$ cat src/rtl/mbox_pkg.sv
// Shared types and default widths for the MBOX EBOX-request responder.
package mbox_pkg;

    localparam int ADDR_W_DEF = 22;
    localparam int WORD_W_DEF = 36;

    typedef enum logic [2:0] {
        ST_IDLE  = 3'd0,
        ST_T0    = 3'd1,
        ST_MEM   = 3'd2,
        ST_DONE  = 3'd3,
        ST_RETRY = 3'd4
    } mbox_state_e;

    typedef logic [WORD_W_DEF-1:0] word_t;

endpackage

$ cat src/rtl/mbox_timeout_ctr.sv
// Loadable up-counter that saturates at LIMIT-1 and flags terminal count there.
module mbox_timeout_ctr #(
    parameter int LIMIT = 64
) (
    input  logic clk,
    input  logic reset,
    input  logic load,
    input  logic en,
    output logic tc
);

    localparam int CW = (LIMIT > 1) ? $clog2(LIMIT) : 1;

    logic [CW-1:0] cnt_q;
    logic [CW-1:0] cnt_d;

    assign tc = (cnt_q == CW'(LIMIT - 1));

    // Next count: clear on load, advance while enabled until terminal count.
    always_comb begin
        cnt_d = cnt_q;
        if (load) begin
            cnt_d = {CW{1'b0}};
        end else if (en && !tc) begin
            cnt_d = cnt_q + CW'(1);
        end else begin
            cnt_d = cnt_q;
        end
    end

    // Count register.
    always_ff @(posedge clk) begin
        if (reset) begin
            cnt_q <= {CW{1'b0}};
        end else begin
            cnt_q <= cnt_d;
        end
    end

endmodule

$ cat src/rtl/mbox_ebox_responder.sv
// MBOX responder: accepts EBOX requests, runs one memory cycle each and
// answers with single-cycle T0/retry/page-fail/response/transfer strobes.
module mbox_ebox_responder
    import mbox_pkg::*;
#(
    parameter int ADDR_W    = ADDR_W_DEF,
    parameter int WORD_W    = WORD_W_DEF,
    parameter int TIMEOUT   = 64,
    parameter int MAX_RETRY = 3
) (
    input  logic              clk,
    input  logic              reset,
    input  logic              eboxReqIn,
    input  logic              eboxRead,
    input  logic              eboxWrite,
    input  logic [ADDR_W-1:0] eboxAddr,
    input  logic [WORD_W-1:0] eboxDataIn,
    input  logic              pfFail,
    input  logic              memBusy,
    input  logic              memAck,
    input  logic [WORD_W-1:0] memRData,
    output logic              memReq,
    output logic              memWrite,
    output logic [ADDR_W-1:0] memAddr,
    output logic [WORD_W-1:0] memWData,
    output logic              cshEBOXT0,
    output logic              cshEBOXRetry,
    output logic              pfEBOXHandle,
    output logic              mboxRespIn,
    output logic              mboxXfer,
    output logic [WORD_W-1:0] mboxDataOut,
    output logic              nxmErr
);

    localparam int RCW = (MAX_RETRY > 0) ? $clog2(MAX_RETRY + 1) : 1;

    mbox_state_e       state_q, state_d;
    logic              mem_req_q, mem_req_d;
    logic              mem_write_q, mem_write_d;
    logic [ADDR_W-1:0] mem_addr_q, mem_addr_d;
    logic [WORD_W-1:0] mem_wdata_q, mem_wdata_d;
    logic [WORD_W-1:0] dout_q, dout_d;
    logic              pf_hit_q, pf_hit_d;
    logic [RCW-1:0]    retry_cnt_q, retry_cnt_d;
    logic              t0_q, t0_d;
    logic              retry_q, retry_d;
    logic              pf_handle_q, pf_handle_d;
    logic              resp_q, resp_d;
    logic              xfer_q, xfer_d;
    logic              nxm_q, nxm_d;
    logic              ctr_load_s;
    logic              ctr_en_s;
    logic              ctr_tc_s;

    mbox_timeout_ctr #(
        .LIMIT (TIMEOUT)
    ) u_timeout (
        .clk   (clk),
        .reset (reset),
        .load  (ctr_load_s),
        .en    (ctr_en_s),
        .tc    (ctr_tc_s)
    );

    // Next-state and next-output logic; strobes are set on entry to the state they mark.
    always_comb begin
        state_d     = state_q;
        mem_req_d   = 1'b0;
        mem_write_d = mem_write_q;
        mem_addr_d  = mem_addr_q;
        mem_wdata_d = mem_wdata_q;
        dout_d      = dout_q;
        pf_hit_d    = pf_hit_q;
        retry_cnt_d = retry_cnt_q;
        t0_d        = 1'b0;
        retry_d     = 1'b0;
        pf_handle_d = 1'b0;
        resp_d      = 1'b0;
        xfer_d      = 1'b0;
        nxm_d       = 1'b0;
        ctr_load_s  = 1'b0;
        ctr_en_s    = 1'b0;

        case (state_q)
            ST_IDLE: begin
                if (eboxReqIn && (eboxRead ^ eboxWrite)) begin
                    // Page fail is sampled here so its strobe lines up with T0.
                    state_d     = ST_T0;
                    t0_d        = 1'b1;
                    mem_addr_d  = eboxAddr;
                    mem_wdata_d = eboxDataIn;
                    mem_write_d = eboxWrite;
                    pf_hit_d    = pfFail;
                    pf_handle_d = pfFail;
                end else if (eboxReqIn && eboxRead && eboxWrite) begin
                    state_d = ST_RETRY;
                    retry_d = 1'b1;
                end else begin
                    state_d = ST_IDLE;
                end
            end
            ST_T0: begin
                if (pf_hit_q) begin
                    state_d = ST_IDLE;
                end else if (memBusy) begin
                    state_d = ST_RETRY;
                    if (retry_cnt_q == RCW'(MAX_RETRY)) begin
                        nxm_d       = 1'b1;
                        xfer_d      = 1'b1;
                        retry_cnt_d = {RCW{1'b0}};
                    end else begin
                        retry_d     = 1'b1;
                        retry_cnt_d = retry_cnt_q + RCW'(1);
                    end
                end else begin
                    state_d    = ST_MEM;
                    mem_req_d  = 1'b1;
                    ctr_load_s = 1'b1;
                end
            end
            ST_MEM: begin
                ctr_en_s = 1'b1;
                if (memAck) begin
                    state_d = ST_DONE;
                    xfer_d  = 1'b1;
                    resp_d  = !mem_write_q;
                    if (!mem_write_q) begin
                        dout_d = memRData;
                    end else begin
                        dout_d = dout_q;
                    end
                end else if (ctr_tc_s) begin
                    state_d = ST_DONE;
                    xfer_d  = 1'b1;
                    resp_d  = !mem_write_q;
                    nxm_d   = 1'b1;
                    if (!mem_write_q) begin
                        dout_d = {WORD_W{1'b0}};
                    end else begin
                        dout_d = dout_q;
                    end
                end else begin
                    mem_req_d = 1'b1;
                end
            end
            ST_DONE: begin
                state_d     = ST_IDLE;
                retry_cnt_d = {RCW{1'b0}};
            end
            ST_RETRY: begin
                state_d = ST_IDLE;
            end
            default: begin
                state_d = ST_IDLE;
            end
        endcase
    end

    // State, datapath and strobe registers.
    always_ff @(posedge clk) begin
        if (reset) begin
            state_q     <= ST_IDLE;
            mem_req_q   <= 1'b0;
            mem_write_q <= 1'b0;
            mem_addr_q  <= {ADDR_W{1'b0}};
            mem_wdata_q <= {WORD_W{1'b0}};
            dout_q      <= {WORD_W{1'b0}};
            pf_hit_q    <= 1'b0;
            retry_cnt_q <= {RCW{1'b0}};
            t0_q        <= 1'b0;
            retry_q     <= 1'b0;
            pf_handle_q <= 1'b0;
            resp_q      <= 1'b0;
            xfer_q      <= 1'b0;
            nxm_q       <= 1'b0;
        end else begin
            state_q     <= state_d;
            mem_req_q   <= mem_req_d;
            mem_write_q <= mem_write_d;
            mem_addr_q  <= mem_addr_d;
            mem_wdata_q <= mem_wdata_d;
            dout_q      <= dout_d;
            pf_hit_q    <= pf_hit_d;
            retry_cnt_q <= retry_cnt_d;
            t0_q        <= t0_d;
            retry_q     <= retry_d;
            pf_handle_q <= pf_handle_d;
            resp_q      <= resp_d;
            xfer_q      <= xfer_d;
            nxm_q       <= nxm_d;
        end
    end

    assign memReq       = mem_req_q;
    assign memWrite     = mem_write_q;
    assign memAddr      = mem_addr_q;
    assign memWData     = mem_wdata_q;
    assign cshEBOXT0    = t0_q;
    assign cshEBOXRetry = retry_q;
    assign pfEBOXHandle = pf_handle_q;
    assign mboxRespIn   = resp_q;
    assign mboxXfer     = xfer_q;
    assign mboxDataOut  = dout_q;
    assign nxmErr       = nxm_q;

endmodule

$ cat config.mk
export PLATFORM = ihp-sg13g2
export DESIGN_NAME = mbox_ebox_responder
export DESIGN_NICKNAME = d
export VERILOG_FILES = /design/src/rtl/mbox_pkg.sv /design/src/rtl/mbox_timeout_ctr.sv /design/src/rtl/mbox_ebox_responder.sv
export SDC_FILE = /design/constraint.sdc
export NUM_CORES = 1
export LEC_CHECK = 0
export ABC_AREA = 1
export BUFFER_PORTS_ARGS = -buffer_cell sg13g2_buf_2
export CAP_MARGIN = 5
export CORE_ASPECT_RATIO = 1.5
export CORE_MARGIN = 25
export CORE_UTILIZATION = 46
export DETAILED_ROUTE_END_ITERATION = 16
export HOLD_SLACK_MARGIN = 0.05
export PLACE_DENSITY_LB_ADDON = 0.12
export SLEW_MARGIN = 20
export SYNTH_ARGS = -nofsm -noshare
export SYNTH_HDL_FRONTEND = slang
export SYNTH_SLANG_ARGS = --single-unit
$ cat constraint.sdc
create_clock -name clk -period 1.1 [get_ports clk]
set_clock_uncertainty 0.2 [all_clocks]
set_input_delay 0.22 -clock clk [delete_from_list [all_inputs] [get_ports clk]]
set_output_delay 0.22 -clock clk [all_outputs]
set_load 0.01 [all_outputs]
==> results of run 1 <==
[critical path: cells and delay by family, from the launching register on]
family	cells	cell delay [ps]
compound gates	2	210
simple gates	3	340
buf+inv	3	300
flops	1	190
[kinds of logic after synthesis]
family	after synthesis	synth area share, %
compound gates	130	11.98
xor+xnor	1	0.1470
simple gates	234	21.41
buf+inv	123	9.814
other cells	1	0.07352
flops	114	56.57
[placed cells by master (no fill, tap or decap), types with 25 or more instances in the layout]
master | Yosys | final
sg13g2_nand2_1 | 96 | 76
sg13g2_buf_2 | 20 | 194
sg13g2_buf_16 | 3 | 32
sg13g2_dfrbpq_2 | 0 | 66
sg13g2_dlygate4sd3_1 | 0 | 100
sg13g2_nand4_1 | 32 | 32
sg13g2_a21oi_1 | 68 | 58
sg13g2_o21ai_1 | 61 | 61
sg13g2_buf_1 | 15 | 92
sg13g2_nand2_2 | 5 | 25
sg13g2_nor2_2 | 63 | 72
sg13g2_tiehi | 1 | 114
sg13g2_inv_1 | 77 | 86
sg13g2_dfrbpq_1 | 114 | 48
sg13g2_buf_8 | 2 | 96
[repair_timing]
item,4_1_cts,5_1_grt
hold buffers,99,1
pin swaps,14,27
endpoints found under the hold margin,113,1
gates resized for setup,68,157
endpoints found under the setup margin,117,187
setup buffers,19,46
[flip-flops by register name, indices dropped and copies added, names as in the netlist]
signal	cells
mboxRespIn	1
retry_cnt_q	2
mboxXfer	1
cshEBOXT0	1
u_timeout.cnt_q	6
memReq	1
pf_hit_q	1
state_q	3
memAddr	22
nxmErr	1
cshEBOXRetry	1
memWData	36
pfEBOXHandle	1
memWrite	1
mboxDataOut	36
[layout make-up]
type,instances,area [um2]
tie cells,114,827.4
multi-input cells,365,3502
repair buffers,473,6389
inverters,79,446.3
clock inverters,14,76.20
flip-flops and latches,114,5704
fillers,578,2700
clock buffers,49,1504
[final timing paths]
| check | startpoint | endpoint | slack (ps) | depth (start not counted) |
|---|---|---|---|---|
| worst max-delay path | state_q[1] | memAddr[12] | -280 | 8 |
| worst min-delay path | memWData[3] | memWData[3] | 90 | 2 |
| worst max register to register | state_q[1] | memAddr[12] | -280 | 8 |
| worst min register to register | memWData[3] | memWData[3] | 90 | 2 |
[where the power goes]
group	internal, mW	switching, mW
clock network	4.34	1.78
registers	5.97	0.123
logic	0.979	0.798
[through the flow]
stage | setup TNS, ps | instances | power, mW | hold slack [ps] | setup WS, ps
after floorplan | -2320 | 716 | 6.527 | 78.85 | -71.84
after global placement | -12650 | 992 | 7.060 | 73.65 | -177.5
after detailed placement | -14840 | 992 | 7.098 | 76.55 | -215.6
after CTS | -9886 | 1171 | 13.43 | -122.7 | -134.4
after global routing | -25740 | 1208 | 14.37 | 94.79 | -373.6
final | -16130 | 1208 | 14.00 | 86.61 | -277.4
[per-layer routing]
metal	up-vias	global-route usage [%]
Metal2	3266	28.17
Metal5	-	0
Metal4	0	0.5598
Metal1	3133	-
Metal3	429	14.43
==> out/metrics.sh, run 1 <==
PORTBUFFERS=203
CORE_AREA_UM2=21150
TRITONCTS.NUM_BUFFERS=49
WORST_PATH_MAX_DELAY_CELL='sg13g2_dfrbpq_2'
SYNTHMOSTINSTANTIATEDCELL='sg13g2_dfrbpq_1'
GRT_PASS1_WL_UM=44980
HIGHEST-SIGNAL-LAYER='Metal4'
FINAL_MAX_SLEW_VIOL_COUNT=0
WORST_HOLD_PATH_TYPE='reg -> reg'
ARRIVAL_PS=1400
CTS-ROOT-BUF='sg13g2_buf_8'
DRT_PASS1_ITERATIONS=5
YS_WARN_COUNT=1
DRT-INITIAL-DRC-COUNT=595
DRT_WL_TOTAL_UM=37210
POWER.LEAKAGE_nW=415.4
WORST_PIN_SLEW_PS=195.7
NUMBER_OF_CLOCK_SINKS=114
PIN_COUNT_OF_THE_BIGGEST_NET_ENTERING_GLOBAL_ROUTING=17
N_ANTENNA_CELL=0
LAYOUT_WORST_PATH_CYCLE_SHARE_PCT=125.2
YS_SEQ_ELEMENTS=114
TAPCELL.INSERTED=0
DRTANTENNAVIOLNETS=0
FIN_UTIL_PCT=87.23
VIOLATIONS='max-fanout violations, negative setup slack'
TIMING.CRITICAL_PATH.CELLS='nor2_2 -> nor2b_2 -> nand2_2 -> buf_8 -> buf_16 -> buf_2 -> o21ai_1 -> a21oi_1'
TOTAL_GLOBAL_ROUTING_OVERFLOW=0
WORST_SETUP_SP_TYPE='flop'
DETAILED_PLACE_HPWL_UM=19860
TRACK_USAGE_PCT=10.37
WORST_SETUP_HOLD_PATH_CLK_SLEW_PS=30
CTS_TREE='built'
FINALSETUPVIOLATIONS=114
METAL2_LENGTH_UM=20050
CTS-HTREE-LEVELS=5
FIN_WS_PS=-277.4
VIASPERCELL=5.652
FINAL.MIN_CLOCK_PERIOD_PS=1377
DRV_FANOUT=1
SYNTH.TOP_CELL.AREA_SHARE_PCT=56.57
MAXCAPVIOLATIONS=0
SYN-CELL-AREA_UM2=9872
SYNTH_SEQ_AREA_SHARE_PCT=56.57
GRT_ANTENNA_BEFORE_REPAIR=0
POWER_DENSITY_nW_PER_UM2=758.6
NUMBER_OF_NETS_IN_THE_LAYOUT=1298
INITIAL_CELL_DENSITY_OF_THE_CORE_PCT=46.68
ROUTED-WL-METAL3_UM=14030
SYNTHTOPCELLSBYAREA='sg13g2_dfrbpq_1, sg13g2_nand2_1, sg13g2_nor2_2'
YOSYS-TOP-CELLS-COUNT='sg13g2_dfrbpq_1, sg13g2_nand2_1, sg13g2_inv_1, sg13g2_a21oi_1, sg13g2_nor2_2'
SYN-MEAN-INSTANCE-AREA_UM2=16.37
POSTSYNTHCELLCOUNT=603
FINAL_HOLD_VIOL_COUNT=0
WORSTPATHMAXFANOUT=7
TIMING.SETUP.CRITICAL_PATH_CLASS='reg -> reg'
DIE_AREA_UM2=38910
CRIT_REQUIRED_PS=1130
MAX_SLEW_MARGIN_PCT=92.20
GP_CONGESTION=0.6122
STD_CELL_ROWS=47
DIE_HEIGHT_UM=229.4
WL_METAL4_UM=3135
PLACED_CELL_AREA_UM2=13320
TIMING.FMAX_MHz=726.0
STATUS='complete, but fails checks'
MAX_STAGE_DELAY_PS=190
CRITICAL_PATH.ENDPOINT_TYPE='flop'
YOSYSTOPAREACELL='sg13g2_dfrbpq_1'
FLOORPLAN.DIE.WIDTH_UM=169.6
LAYOUT-DRIVE-GT1-SHARE_PCT=42.88
NUMBER_OF_GLOBAL_ROUTE_VIAS_BEFORE_REPAIR=6220
DR_TOTAL_VIAS=6828
YS_TYPES=26
CLOCK_PATH_BUFFERS=3
IR_DROP_V=0.02120
STDCELL_AREA_UM2=18450
IO_PINS=204
ROUTE.DETAILED.DRC=0
LAYOUT_OVERHEAD_ON_THE_SYNTHESIZED_AREA_PCT=86.88
RSZ0062_AT_GRT='true'
FINAL_ROUTED_WIRE_LENGTH_DIVIDED_BY_CELL_COUNT_UM=30.81
SYNTHFLOPTYPE='sg13g2_dfrbpq_1'
CLKLATENCYLATEPIN_PS=360
(Power assumes the default switching activity.)
==> inputs of run 2 (changes only) <==
CORE_UTILIZATION = 51   (was 46)
clock period = 1.44 ns   (was 1.1 ns; I/O delays follow)
==> run 2 against run 1 <==
Effect of this change: clock power fell by 25%; sequential power fell by 25%; via count shrank 16%; final cell count decreased by 8.0%; the flow finishes with violations (max-fanout violations); routed wire length decreased by 23%; global-route usage increased by 0.31 points.
==> out/metrics.sh, run 2 (synthesis gave the netlist of run 1 again) <==
NUMBER_OF_NETS_IN_THE_LAYOUT=1201
DR_TOTAL_VIAS=5754
LAYOUT_WORST_PATH_CYCLE_SHARE_PCT=96.28
PORTBUFFERS=203
VIASPERCELL=5.179
GRT_ANTENNA_BEFORE_REPAIR=0
CTS-ROOT-BUF='sg13g2_buf_8'
TIMING.FMAX_MHz=721.3
POWER_DENSITY_nW_PER_UM2=638.4
TOTAL_GLOBAL_ROUTING_OVERFLOW=0
FIN_UTIL_PCT=84.92
WORST_PIN_SLEW_PS=181.1
DETAILED_PLACE_HPWL_UM=18850
CLOCK_PATH_BUFFERS=3
POWER.LEAKAGE_nW=332.9
IR_DROP_V=0.009942
STD_CELL_ROWS=44
WORSTREG2REGSTART='state_q[0]'
CRIT_REQUIRED_PS=1470
INITIAL_CELL_DENSITY_OF_THE_CORE_PCT=52.62
FINAL_MAX_SLEW_VIOL_COUNT=0
NUMBER_OF_GLOBAL_ROUTE_VIAS_BEFORE_REPAIR=5810
WHS_PS=72.11
STATUS='complete, but fails checks'
DRTANTENNAVIOLNETS=0
NUMBER_OF_CLOCK_SINKS=114
FINAL_HOLD_VIOL_COUNT=0
LAYOUT.CELLS.MOST_COMMON='sg13g2_buf_2'
IO_PINS=204
WORST_SETUP_SP_TYPE='input port'
DIE_HEIGHT_UM=220.4
ROUTE.DETAILED.DRC=0
HOLDPATHSTAGES=5
MAX_SLEW_MARGIN_PCT=92.78
CRITICAL_PATH.ENDPOINT_TYPE='flop'
DRV_FANOUT=1
MAXCAPVIOLATIONS=0
CORE_AREA_UM2=18760
CTS-HTREE-LEVELS=5
FINALSETUPVIOLATIONS=0
PIN_COUNT_OF_THE_BIGGEST_NET_ENTERING_GLOBAL_ROUTING=17
FINAL_ROUTED_WIRE_LENGTH_DIVIDED_BY_CELL_COUNT_UM=25.72
LAYOUT-DRIVE-GT1-SHARE_PCT=32.40
TOTALNEGATIVESETUPSLACK_PS=0
TRACK_USAGE_PCT=10.68
P_TOTAL_mW=10.17
GP_CONGESTION=0.5966
DRT_PASS1_ITERATIONS=4
TIMING.SETUP.CRITICAL_PATH_CLASS='in -> reg'
VIOLATIONS='max-fanout violations'
INSTANCES_NO_FILL=1111
CLKLATENCYLATEPIN_PS=360
GRT_PASS1_WL_UM=42270
N_ANTENNA_CELL=0
MIN-DELAY-START='memRData[13]'
WORST-R2R-SETUP-SLACK_PS=60
ARRIVAL_PS=1420
TAPCELL.INSERTED=0
WORST_HOLD_PATH_TYPE='in -> reg'
DPL.CELL_COUNT=951
FINAL.MIN_CLOCK_PERIOD_PS=1386
TRITONCTS.NUM_BUFFERS=49
CTS_TREE='built'
DRT-INITIAL-DRC-COUNT=331
FLOORPLAN.DIE.WIDTH_UM=163.6
DRT_WL_TOTAL_UM=28580
WORSTPATHMAXFANOUT=8
WORST_SETUP_PATH_STARTPOINT='eboxWrite'
LAYOUT_COMMON_CELLS='sg13g2_buf_2, sg13g2_dfrbpq_1, sg13g2_tiehi'
FILL_CELLS=662
DIE_AREA_UM2=36060
LAYOUT_OVERHEAD_ON_THE_SYNTHESIZED_AREA_PCT=61.39
WORST_SETUP_HOLD_PATH_CLK_SLEW_PS=20
DEPTH_OF_THE_WORST_REGISTER_TO_REGISTER_PATH=9
## run 2: cell types whose count changed in the layout (fill, tap and decap cells not counted), moves of 16 or more
cell	change
sg13g2_dfrbpq_1	+66
sg13g2_dfrbpq_2	-66
sg13g2_buf_8	-55
sg13g2_buf_1	-49
sg13g2_buf_2	+28
sg13g2_nand2_1	+19
sg13g2_nand2_2	-19
sg13g2_buf_16	-16
## run 2: path summary, 6_finish.rpt
kind | to
setup / recovery | memWData[9]
hold reg to reg | memWData[32]
setup reg to reg | mboxDataOut[4]
hold / removal | mboxDataOut[13]
## run 2: area by class of cell
type / count / area, um2 / area share [%]
flip-flops and latches: 114 / 5585 / 35.05
repair buffers: 376 / 4182 / 26.25
multi-input cells: 365 / 3320 / 20.84
clock buffers: 49 / 1504 / 9.441
tie cells: 114 / 827.4 / 5.193
inverters: 79 / 437.3 / 2.745
clock inverters: 14 / 76.20 / 0.4783
## run 2: what timing repair did
action                                  in CTS  in global routing
endpoints found under the setup margin       0                 47
gates resized for setup                      0                  9
endpoints found under the hold margin      106                  0
setup buffers                                0                  3
hold buffers                                95                  0
## run 2: per-stage QoR
stage	worst slack, ps	area [um2]
final	53.59	15930
after global routing	-25.85	15930
after CTS	25.10	15880
after detailed placement	-19.21	12750
after global placement	8.712	12750
after floorplan	188.0	10690
## run 2: per-layer routing
layer   global-route usage [%]  share of wire [%]  vias to the layer above  wire [um]
Metal1                       -                  -                     2919          -
Metal2                   28.73                 56                     2652      15960
Metal3                   14.90                 40                      183      11320
Metal4                  0.6771                4.6                        0       1307
Metal5                       0                  0                        -          0
## run 2: power breakdown
part / internal (mW) / switching [mW]
logic: 0.464 / 0.480
registers: 4.53 / 0.0698
clock network: 3.31 / 1.31
total: 8.31 / 1.86
## run 2: critical path, stage by stage
cell                  delay (ps)
sg13g2_dlygate4sd3_1         400
sg13g2_xor2_1                140
sg13g2_nand2_2                80
sg13g2_buf_2                  90
sg13g2_buf_8                  80
sg13g2_buf_1                 150
sg13g2_o21ai_1               130
sg13g2_a21oi_1                50
